[src/rtl/uart_pkg.sv]
// rtl/uart_pkg.sv - shared constants, state encoding and frame helper for the buffered UART transmitter
package uart_pkg;

    localparam int PAR_NONE = 0;
    localparam int PAR_ODD  = 1;
    localparam int PAR_EVEN = 2;

    typedef enum logic [2:0] {
        IDLE,
        START,
        DATA,
        PARITY,
        STOP
    } uart_state_e;

    function automatic int frame_bits(input int data_w, input int parity_mode, input int stop_bits);
        return 1 + data_w + ((parity_mode != PAR_NONE) ? 1 : 0) + stop_bits;
    endfunction

endpackage

[src/rtl/uart_sync_fifo.sv]
// rtl/uart_sync_fifo.sv - synchronous show-ahead FIFO with registered full/empty/count flags
module uart_sync_fifo #(
    parameter int DATA_W = 8,
    parameter int DEPTH  = 16
) (
    input  logic                     clk,
    input  logic                     rst,
    input  logic                     push,
    input  logic                     pop,
    input  logic [DATA_W-1:0]        din,
    output logic [DATA_W-1:0]        dout,
    output logic                     full,
    output logic                     empty,
    output logic [$clog2(DEPTH):0]   count
);

    localparam int PTR_W = $clog2(DEPTH);

    logic [DATA_W-1:0] mem_q [DEPTH];
    logic [PTR_W-1:0]  wr_ptr_q, rd_ptr_q;
    logic [PTR_W:0]    count_q, count_d;
    logic              full_q, empty_q;
    logic              do_push, do_pop;

    // A push while full is dropped even when a pop happens on the same edge.
    assign do_push = push && !full_q;
    assign do_pop  = pop && !empty_q;

    always_comb begin
        count_d = count_q;
        if (do_push && !do_pop) begin
            count_d = count_q + (PTR_W+1)'(1);
        end else if (do_pop && !do_push) begin
            count_d = count_q - (PTR_W+1)'(1);
        end
    end

    always_ff @(posedge clk) begin
        if (do_push) begin
            mem_q[wr_ptr_q] <= din;
        end
    end

    always_ff @(posedge clk or posedge rst) begin
        if (rst) begin
            wr_ptr_q <= '0;
            rd_ptr_q <= '0;
            count_q  <= '0;
            full_q   <= 1'b0;
            empty_q  <= 1'b1;
        end else begin
            if (do_push) wr_ptr_q <= wr_ptr_q + PTR_W'(1);
            if (do_pop)  rd_ptr_q <= rd_ptr_q + PTR_W'(1);
            count_q <= count_d;
            full_q  <= (count_d == (PTR_W+1)'(DEPTH));
            empty_q <= (count_d == '0);
        end
    end

    assign dout  = mem_q[rd_ptr_q];
    assign full  = full_q;
    assign empty = empty_q;
    assign count = count_q;

endmodule

[src/rtl/uart_tx_buffered.sv]
// rtl/uart_tx_buffered.sv - FIFO-fed UART transmitter with configurable framing and sticky overflow
module uart_tx_buffered #(
    parameter int DATA_W       = 8,
    parameter int DEPTH        = 16,
    parameter int CLKS_PER_BIT = 868,
    parameter int PARITY_MODE  = 0,
    parameter int STOP_BITS    = 1
) (
    input  logic                   clk,
    input  logic                   rst,
    input  logic                   wr_en,
    input  logic [DATA_W-1:0]      wr_data,
    input  logic                   ovf_clr,
    output logic                   full,
    output logic                   empty,
    output logic [$clog2(DEPTH):0] count,
    output logic                   overflow,
    output logic                   busy,
    output logic                   tx
);
    import uart_pkg::*;

    localparam int BAUD_W = $clog2(CLKS_PER_BIT);
    localparam int BIT_W  = $clog2(DATA_W + 1);
    localparam logic [BAUD_W-1:0] BAUD_TC   = BAUD_W'(CLKS_PER_BIT - 1);
    localparam logic [BIT_W-1:0]  LAST_DATA = BIT_W'(DATA_W - 1);
    localparam logic [BIT_W-1:0]  LAST_STOP = BIT_W'(STOP_BITS - 1);
    localparam bit HAS_PARITY = (PARITY_MODE != PAR_NONE);

    uart_state_e        state_q, state_d;
    logic [BAUD_W-1:0]  baud_q, baud_d;
    logic [BIT_W-1:0]   bit_q, bit_d;
    logic [DATA_W-1:0]  shift_q, shift_d;
    logic               par_q, par_d;
    logic               tx_q, tx_d;
    logic               busy_q, busy_d;
    logic               ovf_q, ovf_d;
    logic               baud_tc, load, pop, parity_bit;
    logic               fifo_full, fifo_empty;
    logic [DATA_W-1:0]  fifo_dout;

    uart_sync_fifo #(.DATA_W(DATA_W), .DEPTH(DEPTH)) u_fifo (
        .clk   (clk),
        .rst   (rst),
        .push  (wr_en),
        .pop   (pop),
        .din   (wr_data),
        .dout  (fifo_dout),
        .full  (fifo_full),
        .empty (fifo_empty),
        .count (count)
    );

    assign baud_tc = (baud_q == BAUD_TC);
    // par_q holds the even parity of the word captured at load time.
    assign parity_bit = (PARITY_MODE == PAR_EVEN) ? par_q : ~par_q;

    always_comb begin
        state_d = state_q;
        baud_d  = baud_tc ? '0 : baud_q + BAUD_W'(1);
        bit_d   = bit_q;
        shift_d = shift_q;
        par_d   = par_q;
        tx_d    = tx_q;
        busy_d  = busy_q;
        load    = 1'b0;
        pop     = 1'b0;
        unique case (state_q)
            IDLE: begin
                baud_d = '0;
                load   = !fifo_empty;
            end
            START: if (baud_tc) begin
                state_d = DATA;
                bit_d   = '0;
                tx_d    = shift_q[0];
                shift_d = shift_q >> 1;
            end
            DATA: if (baud_tc) begin
                if (bit_q == LAST_DATA) begin
                    bit_d = '0;
                    if (HAS_PARITY) begin
                        state_d = PARITY;
                        tx_d    = parity_bit;
                    end else begin
                        state_d = STOP;
                        tx_d    = 1'b1;
                    end
                end else begin
                    bit_d   = bit_q + BIT_W'(1);
                    tx_d    = shift_q[0];
                    shift_d = shift_q >> 1;
                end
            end
            PARITY: if (baud_tc) begin
                state_d = STOP;
                bit_d   = '0;
                tx_d    = 1'b1;
            end
            STOP: if (baud_tc) begin
                if (bit_q == LAST_STOP) begin
                    load = !fifo_empty;
                    if (fifo_empty) begin
                        state_d = IDLE;
                        busy_d  = 1'b0;
                    end
                end else begin
                    bit_d = bit_q + BIT_W'(1);
                end
            end
            default: state_d = IDLE;
        endcase
        // Shared by IDLE and the end of STOP so back-to-back frames have no gap.
        if (load) begin
            pop     = 1'b1;
            shift_d = fifo_dout;
            par_d   = ^fifo_dout;
            state_d = START;
            tx_d    = 1'b0;
            busy_d  = 1'b1;
        end
    end

    always_comb begin
        ovf_d = ovf_q;
        if (wr_en && fifo_full) begin
            ovf_d = 1'b1;
        end else if (ovf_clr) begin
            ovf_d = 1'b0;
        end
    end

    always_ff @(posedge clk or posedge rst) begin
        if (rst) begin
            state_q <= IDLE;
            baud_q  <= '0;
            bit_q   <= '0;
            shift_q <= '0;
            par_q   <= 1'b0;
            tx_q    <= 1'b1;
            busy_q  <= 1'b0;
            ovf_q   <= 1'b0;
        end else begin
            state_q <= state_d;
            baud_q  <= baud_d;
            bit_q   <= bit_d;
            shift_q <= shift_d;
            par_q   <= par_d;
            tx_q    <= tx_d;
            busy_q  <= busy_d;
            ovf_q   <= ovf_d;
        end
    end

    assign full     = fifo_full;
    assign empty    = fifo_empty;
    assign overflow = ovf_q;
    assign busy     = busy_q;
    assign tx       = tx_q;

endmodule

[config.mk]
export PLATFORM = asap7
export DESIGN_NAME = uart_tx_buffered
export DESIGN_NICKNAME = d
export VERILOG_FILES = /design/src/rtl/uart_pkg.sv /design/src/rtl/uart_sync_fifo.sv /design/src/rtl/uart_tx_buffered.sv
export SDC_FILE = /design/constraint.sdc
export NUM_CORES = 1
export LEC_CHECK = 0
export BUFFER_PORTS_ARGS = -buffer_cell BUFx2_ASAP7_75t_R
export CELL_PAD_IN_SITES_DETAIL_PLACEMENT = 0
export CELL_PAD_IN_SITES_GLOBAL_PLACEMENT = 2
export CORE_UTILIZATION = 42
export CORNER = BC
export DETAILED_ROUTE_END_ITERATION = 16
export PLACE_DENSITY = 0.84
export SLEW_MARGIN = 20
export SYNTH_ARGS = -nofsm -noshare
export SYNTH_HDL_FRONTEND = slang
export SYNTH_SLANG_ARGS = --single-unit
[constraint.sdc]
# times in ps, capacitances in fF
create_clock -name clk -period 285 [get_ports clk]
set_input_delay 0 -clock clk [delete_from_list [all_inputs] [get_ports clk]]
set_output_delay 0 -clock clk [all_outputs]
set_load 5 [all_outputs]
---- Word level (Yosys, flattened, before mapping) ----
Memory sizes are Yosys's and may differ from the RTL's.
Index checks and enable logic that the tools add are counted.
word-level totals
  register bits ........................... 43
  output and inout port bits .............. 10
  input bits .............................. 12
  memories ................................ 1
  word-level logic and storage cells ...... 108
  memory bits (writable) .................. 128
operators by class
  multiplexer cells ....................... 43
  add/sub/neg operators ................... 6
  eq/ne operators ......................... 20
  reductions and logical operators ........ 26
memory list
  memory        depth  width  rd ports  clocked after Yosys merged registers in  wr ports  RTL line              source
  u_fifo.mem_q  16     8      1         0                                        1         uart_sync_fifo.sv:19  logic [DATA_W-1:0] mem_q [DEPTH];
operators with widths
  operator                                        number
  2-to-1 mux 8 bit                                4
  2-to-1 mux 3 bit                                8
  inequality test 3 bit (second input constant)   7
  2-to-1 mux 10 bit                               2
  2-to-1 mux 4 bit                                5
  2-to-1 mux 1 bit                                17
  case mux 8 bit (2 select lines)                 1
  case mux 3 bit (5 select lines)                 1
  adder 4 x 1 -> 4 bit (second input constant)    3
  case mux 4 bit (3 select lines)                 1
  AND reduction 4 bit                             3
  adder 10 x 1 -> 10 bit (second input constant)  1
  == test 10 bit (second input constant)          1
  2-to-1 mux 5 bit                                2
  nonzero test 2 bit                              5
  inequality test 2 bit (second input constant)   4
  AND reduction 8 bit                             1
  == test 3 x 2 -> 1 bit (second input constant)  2
  nonzero test 3 bit                              2
  adder 5 x 1 -> 5 bit (second input constant)    1
  == test 5 bit (second input constant)           1
  logical AND 1 bit                               5
  logical NOT 5 bit                               1
  AND reduction 5 bit                             1
  other kinds (13)                                16

---- Longest topological paths before layout ----
Gate-level depths: netlist of the first run.
  depth after elaboration ................. 10
  depth in mapped cells ................... 9
  mapped depth without buffers ............ 6

---- Cells and area by module ----
Synthesis of the first run repeated with hierarchy kept, for this count alone.
unflattened totals
  cell total of the unflattened synthesis .. 916
  area, all modules ....................... 121.481 sq um
by module, submodules not included
  module            times used  cells each  area an instance (sq um)  sequential area each (sq um)
  uart_sync_fifo    1           770         100.063                   43.011
  uart_tx_buffered  1           146         21.418                    10.614

---- Worst setup path before layout of the first run ----
No wires, ideal clock.
  path type ............................... register -> register
  from .................................... register baud_q[0]
  to ...................................... register baud_q[9]
  setup slack ............................. 67.6 ps
  data required time ...................... 270.4 ps
  arrival time ............................ 202.8 ps
  library setup time ...................... 14.6 ps
  period minus slack after synthesis ...... 217.4 ps
  cell stages (with the launch flop) ...... 7
  path buffers ............................ 0
  cell sequence ........................... DFFASRHQNx1 > OR4x1 > OR3x1 > OR3x1 > OR2x2 > XOR2x2 > AND2x2
between the ends
  longest elaborated chain between the ends .. 3
RTL lines
  element                                                          RTL line                                        source
  start, declared                                                  uart_tx_buffered.sv:31                          logic [BAUD_W-1:0] baud_q, baud_d;
  start signal, assigned                                           uart_tx_buffered.sv:145                         baud_q <= baud_d;
  adder 10 x 1 -> 10 bit / == test 10 bit (equally long branches)  uart_tx_buffered.sv:60, uart_tx_buffered.sv:54
  2-to-1 mux 10 bit (*)                                            uart_tx_buffered.sv:60                          baud_d = baud_tc ? '0 : baud_q + BAUD_W'(1);
  2-to-1 mux 10 bit (*)                                            uart_tx_buffered.sv:68                          unique case (state_q)
  via baud_d[9]                                                    uart_tx_buffered.sv:31
Mark *: on every way through the listed nets, which the timed path passes. The rest lies on a longest branch.
A chain may end at the register's enable or synchronous reset.

---- Final worst setup path of the first run ----
  from .................................... register u_fifo.full_q, in the netlist u_fifo.full
  to ...................................... memory u_fifo.mem_q[15][6]
between the ends
  longest elaborated chain between the ends .. 4
RTL lines
  element                                 RTL line              source
  start, declared                         uart_sync_fifo.sv:22  logic full_q, empty_q;
  start signal, assigned                  uart_sync_fifo.sv:55  full_q <= (count_d == (PTR_W+1)'(DEPTH));
  logical NOT 1 bit                       uart_sync_fifo.sv:26  assign do_push = push && !full_q;
  logical AND 1 bit                       uart_sync_fifo.sv:26
  2-to-1 mux 1 bit                        uart_sync_fifo.sv:39  if (do_push) begin
  2-to-1 mux 1 bit (not written as such)  uart_sync_fifo.sv:40  mem_q[wr_ptr_q] <= din;
  end, declared                           uart_sync_fifo.sv:19
No other way between the ends.

==> impl_metrics.tcl, run 1 <==
set metrics [dict create \
    status "completed" \
    dp.cells 1089 \
    syn-cell-area_um2 123 \
    r2r-start "u_fifo.full$_DFF_PP0_" \
    worstPathMaxFanout 17 \
    die_w_um 19.1 \
    hpwl_um 1730 \
    grt_pass1_wl_um 4070 \
    rows 63 \
    synth_ff_type "DFFHQNx1" \
    drtIter0Drc 244 \
    power.total_mw 4.02 \
    final_cells 1169 \
    yosysTopAreaCell "DFFHQNx1" \
    maxSlewViolCount 0 \
    ctsLongestPathBuffers 2 \
    num_antenna_cells 0 \
    post_dp_cell_area_um2 127 \
    powerDensity_nw_per_um2 29400 \
    grt_start_max_net_pins 43 \
    p_leak_nw 81.8 \
    grt_remaining_overflow 0 \
    vias 8413 \
    nets 1042 \
    vdd_drop_max_mv 8.52 \
    arrival_ps 296 \
    grt_pass1_vias 7546 \
    clock_latency_ps 65 \
    hold_viol 0 \
    hold_class "in -> reg" \
    hold_buffers 48 \
    grt_use_total 0.0897 \
    ys_ff_latch 171 \
    final_core_util 0.471 \
    min_period_ps 238 \
    area_growth_pct 11.4 \
    ios 22 \
    fill_cells 1486 \
    io_buffers 21 \
    yosysSeqAreaShare 0.437 \
    first_pass_iters 4 \
    setup_violations 0 \
    crit_type "reg -> reg" \
    die_h_um 19.1 \
    route.antenna.remaining_nets 0 \
    finClkSkew_ps 4.58 \
    cts_max_level 4 \
    wl_um 2630 \
    tightest_slew_ps 148 \
    drive_gt1_frac 0.286 \
    reg2reg_depth 6 \
    post_cts_resized 0 \
    r2r-end "u_fifo.mem_q[15][6]$_DFFE_PP_" \
    root_buffer "BUFx4" \
    viasPerCell 7.20 \
    cts_setup_buffers 0 \
    async_flop_share 0.251 \
    cp-end-kind "register" \
    avgSynthCellArea_um2 0.130 \
    cts.clk_slew.worst_paths_ps 16 \
    initial_utilization 0.423 \
    detail_route.wl_per_cell_um 2.25 \
    globalplace.congestion 0.579 \
    crit_path_end "u_fifo.mem_q[15][6]$_DFFE_PP_" \
    synth_area_leaders "DFFHQNx1 30%, DFFASRHQNx1 13%, AO21x1 8.6%" \
    cts_tree "built" \
    syn-instance-count 946 \
    rsz0062_at_grt "no" \
    route.m3.wl_um 1280 \
    synth_cell_types 40 \
    achievable-frequency_mhz 4190 \
    final.setup.tns_ps 0 \
    crit_path_start_kind "register" \
    worst-endpoint-required_ps 342 \
    drt-m2-wl_um 1150 \
    route.detailed.drc 0 \
    synth_top_area_share 0.304 \
    finalCritPeriodShare 0.836 \
    fp.dieArea_um2 364 \
    wl_m4_um 163 \
    cap_violations 0 \
    cp-startpoint "u_fifo.full$_DFF_PP0_" \
    clock-sinks 171 \
    numCtsBuffers 17 \
    rrSetupSlack_ps 47 \
    coreArea_um2 290 \
    yosys_warnings 1 \
    relSlewSlack 0.538 \
    final_area_um2 137 \
]
==> worst min path at each step <==
stage,slack [ps],depth (start not counted),endpoint,startpoint
floorplan,3,1,overflow$_DFFE_PP0P_,wr_en
global placement,17,3,overflow$_DFFE_PP0P_,ovf_clr
detailed placement,18,3,overflow$_DFFE_PP0P_,ovf_clr
CTS,5,8,overflow$_DFFE_PP0P_,ovf_clr
global route,4,5,u_fifo.mem_q[0][7]$_DFFE_PP_,wr_data[7]
finish,7,5,u_fifo.mem_q[0][7]$_DFFE_PP_,wr_data[7]
==> cells in the mapped netlist (3+ instances only) <==
cell,n
XNOR2x2,9
AO221x1,5
BUFx3,18
DFFHQNx1,128
NAND2x1,118
BUFx2,42
INVx1,96
AOI21x1,5
AO32x1,3
OR4x1,5
OR2x2,9
OA211x2,62
OR5x1,3
AND4x1,20
OAI21x1,10
AND3x1,47
NOR2x1,54
AND2x2,22
DFFASRHQNx1,43
OR3x1,38
BUFx6f,4
AO21x1,120
OA21x2,63
==> worst max-delay path, stage by stage, from the launching register on <==
cell	delay (ps)
DFFASRHQNx1	51
NAND2x2	17
OR3x1	36
OR3x1	62
NAND2x1	21
OA21x2	18
BUFx2	13
==> flip-flops by register name, summed over array words and instances, names as in the netlist <==
name / flops
busy: 1
overflow: 1
u_fifo.rd_ptr_q: 4
baud_q: 10
bit_q: 4
u_fifo.wr_ptr_q: 4
u_fifo.count: 5
shift_q: 8
state_q: 3
u_fifo.full: 1
tx: 1
u_fifo.mem_q: 128
u_fifo.empty: 1
==> metrics by stage <==
step	hold slack, ps	worst slack (ps)
final	6.69	46.6
after global routing	4.30	27.8
after CTS	4.92	50.7
after detailed placement	18.0	51.6
after global placement	17.5	51.6
after floorplan	3.40	67.6
==> report_power, final <==
group	switching [mW]	internal [mW]	total, mW
registers	0.280	1.54	1.82
logic	0.600	0.749	1.35
clock network	0.412	0.435	0.847
total	1.29	2.72	4.02
==> cells by family after synthesis <==
kind of cell    synth area share
simple gates               0.241
compound gates             0.226
xor+xnor                  0.0159
buf+inv                   0.0791
other cells             0.000357
flops                      0.437
==> per-layer routing <==
metal | part of all wire | track usage
M4 | 0.062 | 0.0167
M7 | 0 | 0
M3 | 0.49 | 0.177
M5 | 0.015 | 0.0200
M2 | 0.44 | 0.223
M6 | 0 | 0
==> cell usage in the layout (no fill, tap or decap), types with 5 or more instances in the layout <==
cell / count
DFFHQNx1: 128
AO21x1: 120
NAND2x1: 118
INVx1: 96
BUFx2: 69
OA21x2: 63
OA211x2: 62
NOR2x1: 54
AND3x1: 47
DFFASRHQNx1: 43
TIEHIx1: 43
OR3x1: 38
AND2x2: 22
AND4x1: 20
BUFx10: 16
BUFx3: 16
OAI21x1: 10
OR2x2: 9
XNOR2x2: 9
OR4x1: 5
AOI21x1: 5
AO221x1: 5
INVx6: 5
==> area by class of cell <==
| class | count | area, um2 | area share |
|---|---|---|---|
| clock inverter | 12 | 2.64 | 0.0193 |
| timing repair buffer | 89 | 7.30 | 0.0534 |
| tie | 43 | 1.88 | 0.0138 |
| multi-input combinational | 611 | 59.3 | 0.434 |
| clock buffer | 20 | 4.04 | 0.0295 |
| inverter | 97 | 4.26 | 0.0311 |
| tap | 126 | 3.67 | 0.0269 |
| sequential | 171 | 53.6 | 0.392 |
No activity file was read; power rests on OpenSTA's default activity.
==> run 2, diff against run 1 <==
==> constraint.sdc (replaced) <==
# times in ps, capacitances in fF
create_clock -name clk -period 230 [get_ports clk]
set_input_delay 0 -clock clk [delete_from_list [all_inputs] [get_ports clk]]
set_output_delay 0 -clock clk [all_outputs]
set_load 5 [all_outputs]
==> impl_metrics.tcl, run 2 (synthesis gave the netlist of run 1 again) <==
set metrics [dict create \
    fill_cells 1541 \
    wl_um 2550 \
    nets 1072 \
    largestRegisters "u_fifo.mem_q (128), baud_q (10), shift_q (8)" \
    clock-sinks 171 \
    setup_violations 0 \
    cp-startpoint "baud_q[0]$_DFF_PP0_" \
    cts_max_level 4 \
    mostFrequentLayoutCell "DFFHQNx1" \
    drt-m2-wl_um 1110 \
    arrival_ps 277 \
    clock_latency_ps 65 \
    initial_utilization 0.423 \
    route.detailed.drc 0 \
    first_pass_iters 4 \
    power_frac_seq 0.447 \
    cts_tree "built" \
    r2r-start "baud_q[0]$_DFF_PP0_" \
    relSlewSlack 0.783 \
    cap_violations 0 \
    status "completed" \
    reg2reg_depth 6 \
    crit_path_start_kind "register" \
    power.total_mw 4.96 \
    drive_gt1_frac 0.306 \
    grt_start_max_net_pins 35 \
    final_core_util 0.476 \
    drtIter0Drc 201 \
    internal-power_mw 3.38 \
    route.antenna.remaining_nets 0 \
    finClkSkew_ps 4.83 \
    r2r-end "u_fifo.empty$_DFF_PP1_" \
    grt_pass1_wl_um 3960 \
    min_period_ps 224 \
    rsz0062_at_grt "no" \
    grt_pass1_vias 7614 \
    cpPeakStageDelay_ps 57 \
    maxSlewViolCount 0 \
    numCtsBuffers 17 \
    ios 22 \
    tightest_slew_ps 69.4 \
    achievable-frequency_mhz 4470 \
    worstPathMaxFanout 7 \
    worst-endpoint-required_ps 283 \
    rows 63 \
    combPwrFrac 0.354 \
    crit_type "reg -> reg" \
    viasPerCell 7.11 \
    finalCritPeriodShare 0.972 \
    final_cell_mix "128 x DFFHQNx1, 120 x AO21x1, 118 x NAND2x1" \
    ctsLongestPathBuffers 2 \
    p_sw_frac 0.319 \
    powerDensity_nw_per_um2 35900 \
    wl_m4_um 137 \
    io_buffers 21 \
    p_switching_mw 1.58 \
    area_growth_pct 12.5 \
    cts_setup_buffers 0 \
    coreArea_um2 290 \
    hold_class "in -> reg" \
    route.m3.wl_um 1250 \
    hpwl_um 1710 \
    die_h_um 19.1 \
    largest_register_ff_count 128 \
    p_leak_nw 84.6 \
    vdd_drop_max_mv 10.4 \
    crit_slowest_cell "DFFASRHQNx1" \
    fp.dieArea_um2 364 \
    cts.clk_slew.worst_paths_ps 15 \
    path_cells "OR4x1 -> NOR3x2 -> AO21x2 -> AND3x1 -> OR3x2 -> AND3x2" \
    regMostFlops "u_fifo.mem_q" \
    rrSetupSlack_ps 6 \
    root_buffer "BUFx4" \
    cp-end-kind "register" \
    post_cts_resized 0 \
    hold_slack_ps 7.19 \
    hold_viol 0 \
    hold_buffers 49 \
    pwr-share-clk 0.199 \
    final.setup.tns_ps 0 \
    crit_path_end "u_fifo.empty$_DFF_PP1_" \
    grt_remaining_overflow 0 \
    die_w_um 19.1 \
    detail_route.wl_per_cell_um 2.12 \
    num_antenna_cells 0 \
    globalplace.congestion 0.576 \
    vias 8519 \
    grt_use_total 0.0867 \
]
## run 2: layer usage
metal,GRT usage,part of all wire,vias up
M4,0.0157,0.054,39
M1,-,-,3375
M2,0.210,0.44,4782
M6,0,0,0
M3,0.175,0.49,323
M5,0.0204,0.017,0
M7,0,0,-
## run 2: worst min-delay path by stage
stage | start | to | slack (ps) | cells after the start
final | wr_data[6] | u_fifo.mem_q[8][6]$_DFFE_PP_ | 7 | 5
after global routing | wr_data[1] | u_fifo.mem_q[8][1]$_DFFE_PP_ | 5 | 5
after CTS | wr_data[1] | u_fifo.mem_q[15][1]$_DFFE_PP_ | 5 | 5
after detailed placement | ovf_clr | overflow$_DFFE_PP0P_ | 18 | 3
after global placement | ovf_clr | overflow$_DFFE_PP0P_ | 17 | 3
after floorplan | wr_en | overflow$_DFFE_PP0P_ | 3 | 1
## run 2: final cells by class
type | count | area, um2 | area share
multi-input combinational | 611 | 59.3 | 0.430
sequential | 171 | 53.6 | 0.388
timing repair buffer | 119 | 9.86 | 0.0714
inverter | 97 | 4.26 | 0.0308
clock buffer | 20 | 3.79 | 0.0275
tap | 126 | 3.67 | 0.0266
tie | 43 | 1.88 | 0.0136
clock inverter | 12 | 1.69 | 0.0122
## run 2: power by group through the flow
| stage | clock (mW) | sequential, mW | combinational [mW] |
|---|---|---|---|
| floorplan | 0 | 2.23 | 1.51 |
| global placement | 0 | 2.26 | 1.69 |
| detailed placement | 0 | 2.26 | 1.70 |
| CTS | 0.998 | 2.22 | 1.75 |
| global route | 1.03 | 2.24 | 1.84 |
| finish | 0.986 | 2.22 | 1.76 |
## run 2: metrics by stage
| stage | setup slack (ps) | cell area [um2] | std cells |
|---|---|---|---|
| final | 6.41 | 138 | 1199 |
| after global routing | 1.05 | 138 | 1199 |
| after CTS | 7.64 | 138 | 1199 |
| after detailed placement | 8.74 | 129 | 1118 |
| after global placement | 12.4 | 129 | 1118 |
| after floorplan | 12.6 | 125 | 988 |
## run 2: critical path: cells and delay by family, from the launching register on
kind,cells,cell delay [ps]
AO/OA/AOI/OAI,1,26
flip-flops,1,57
AND/OR/NAND/NOR,5,127
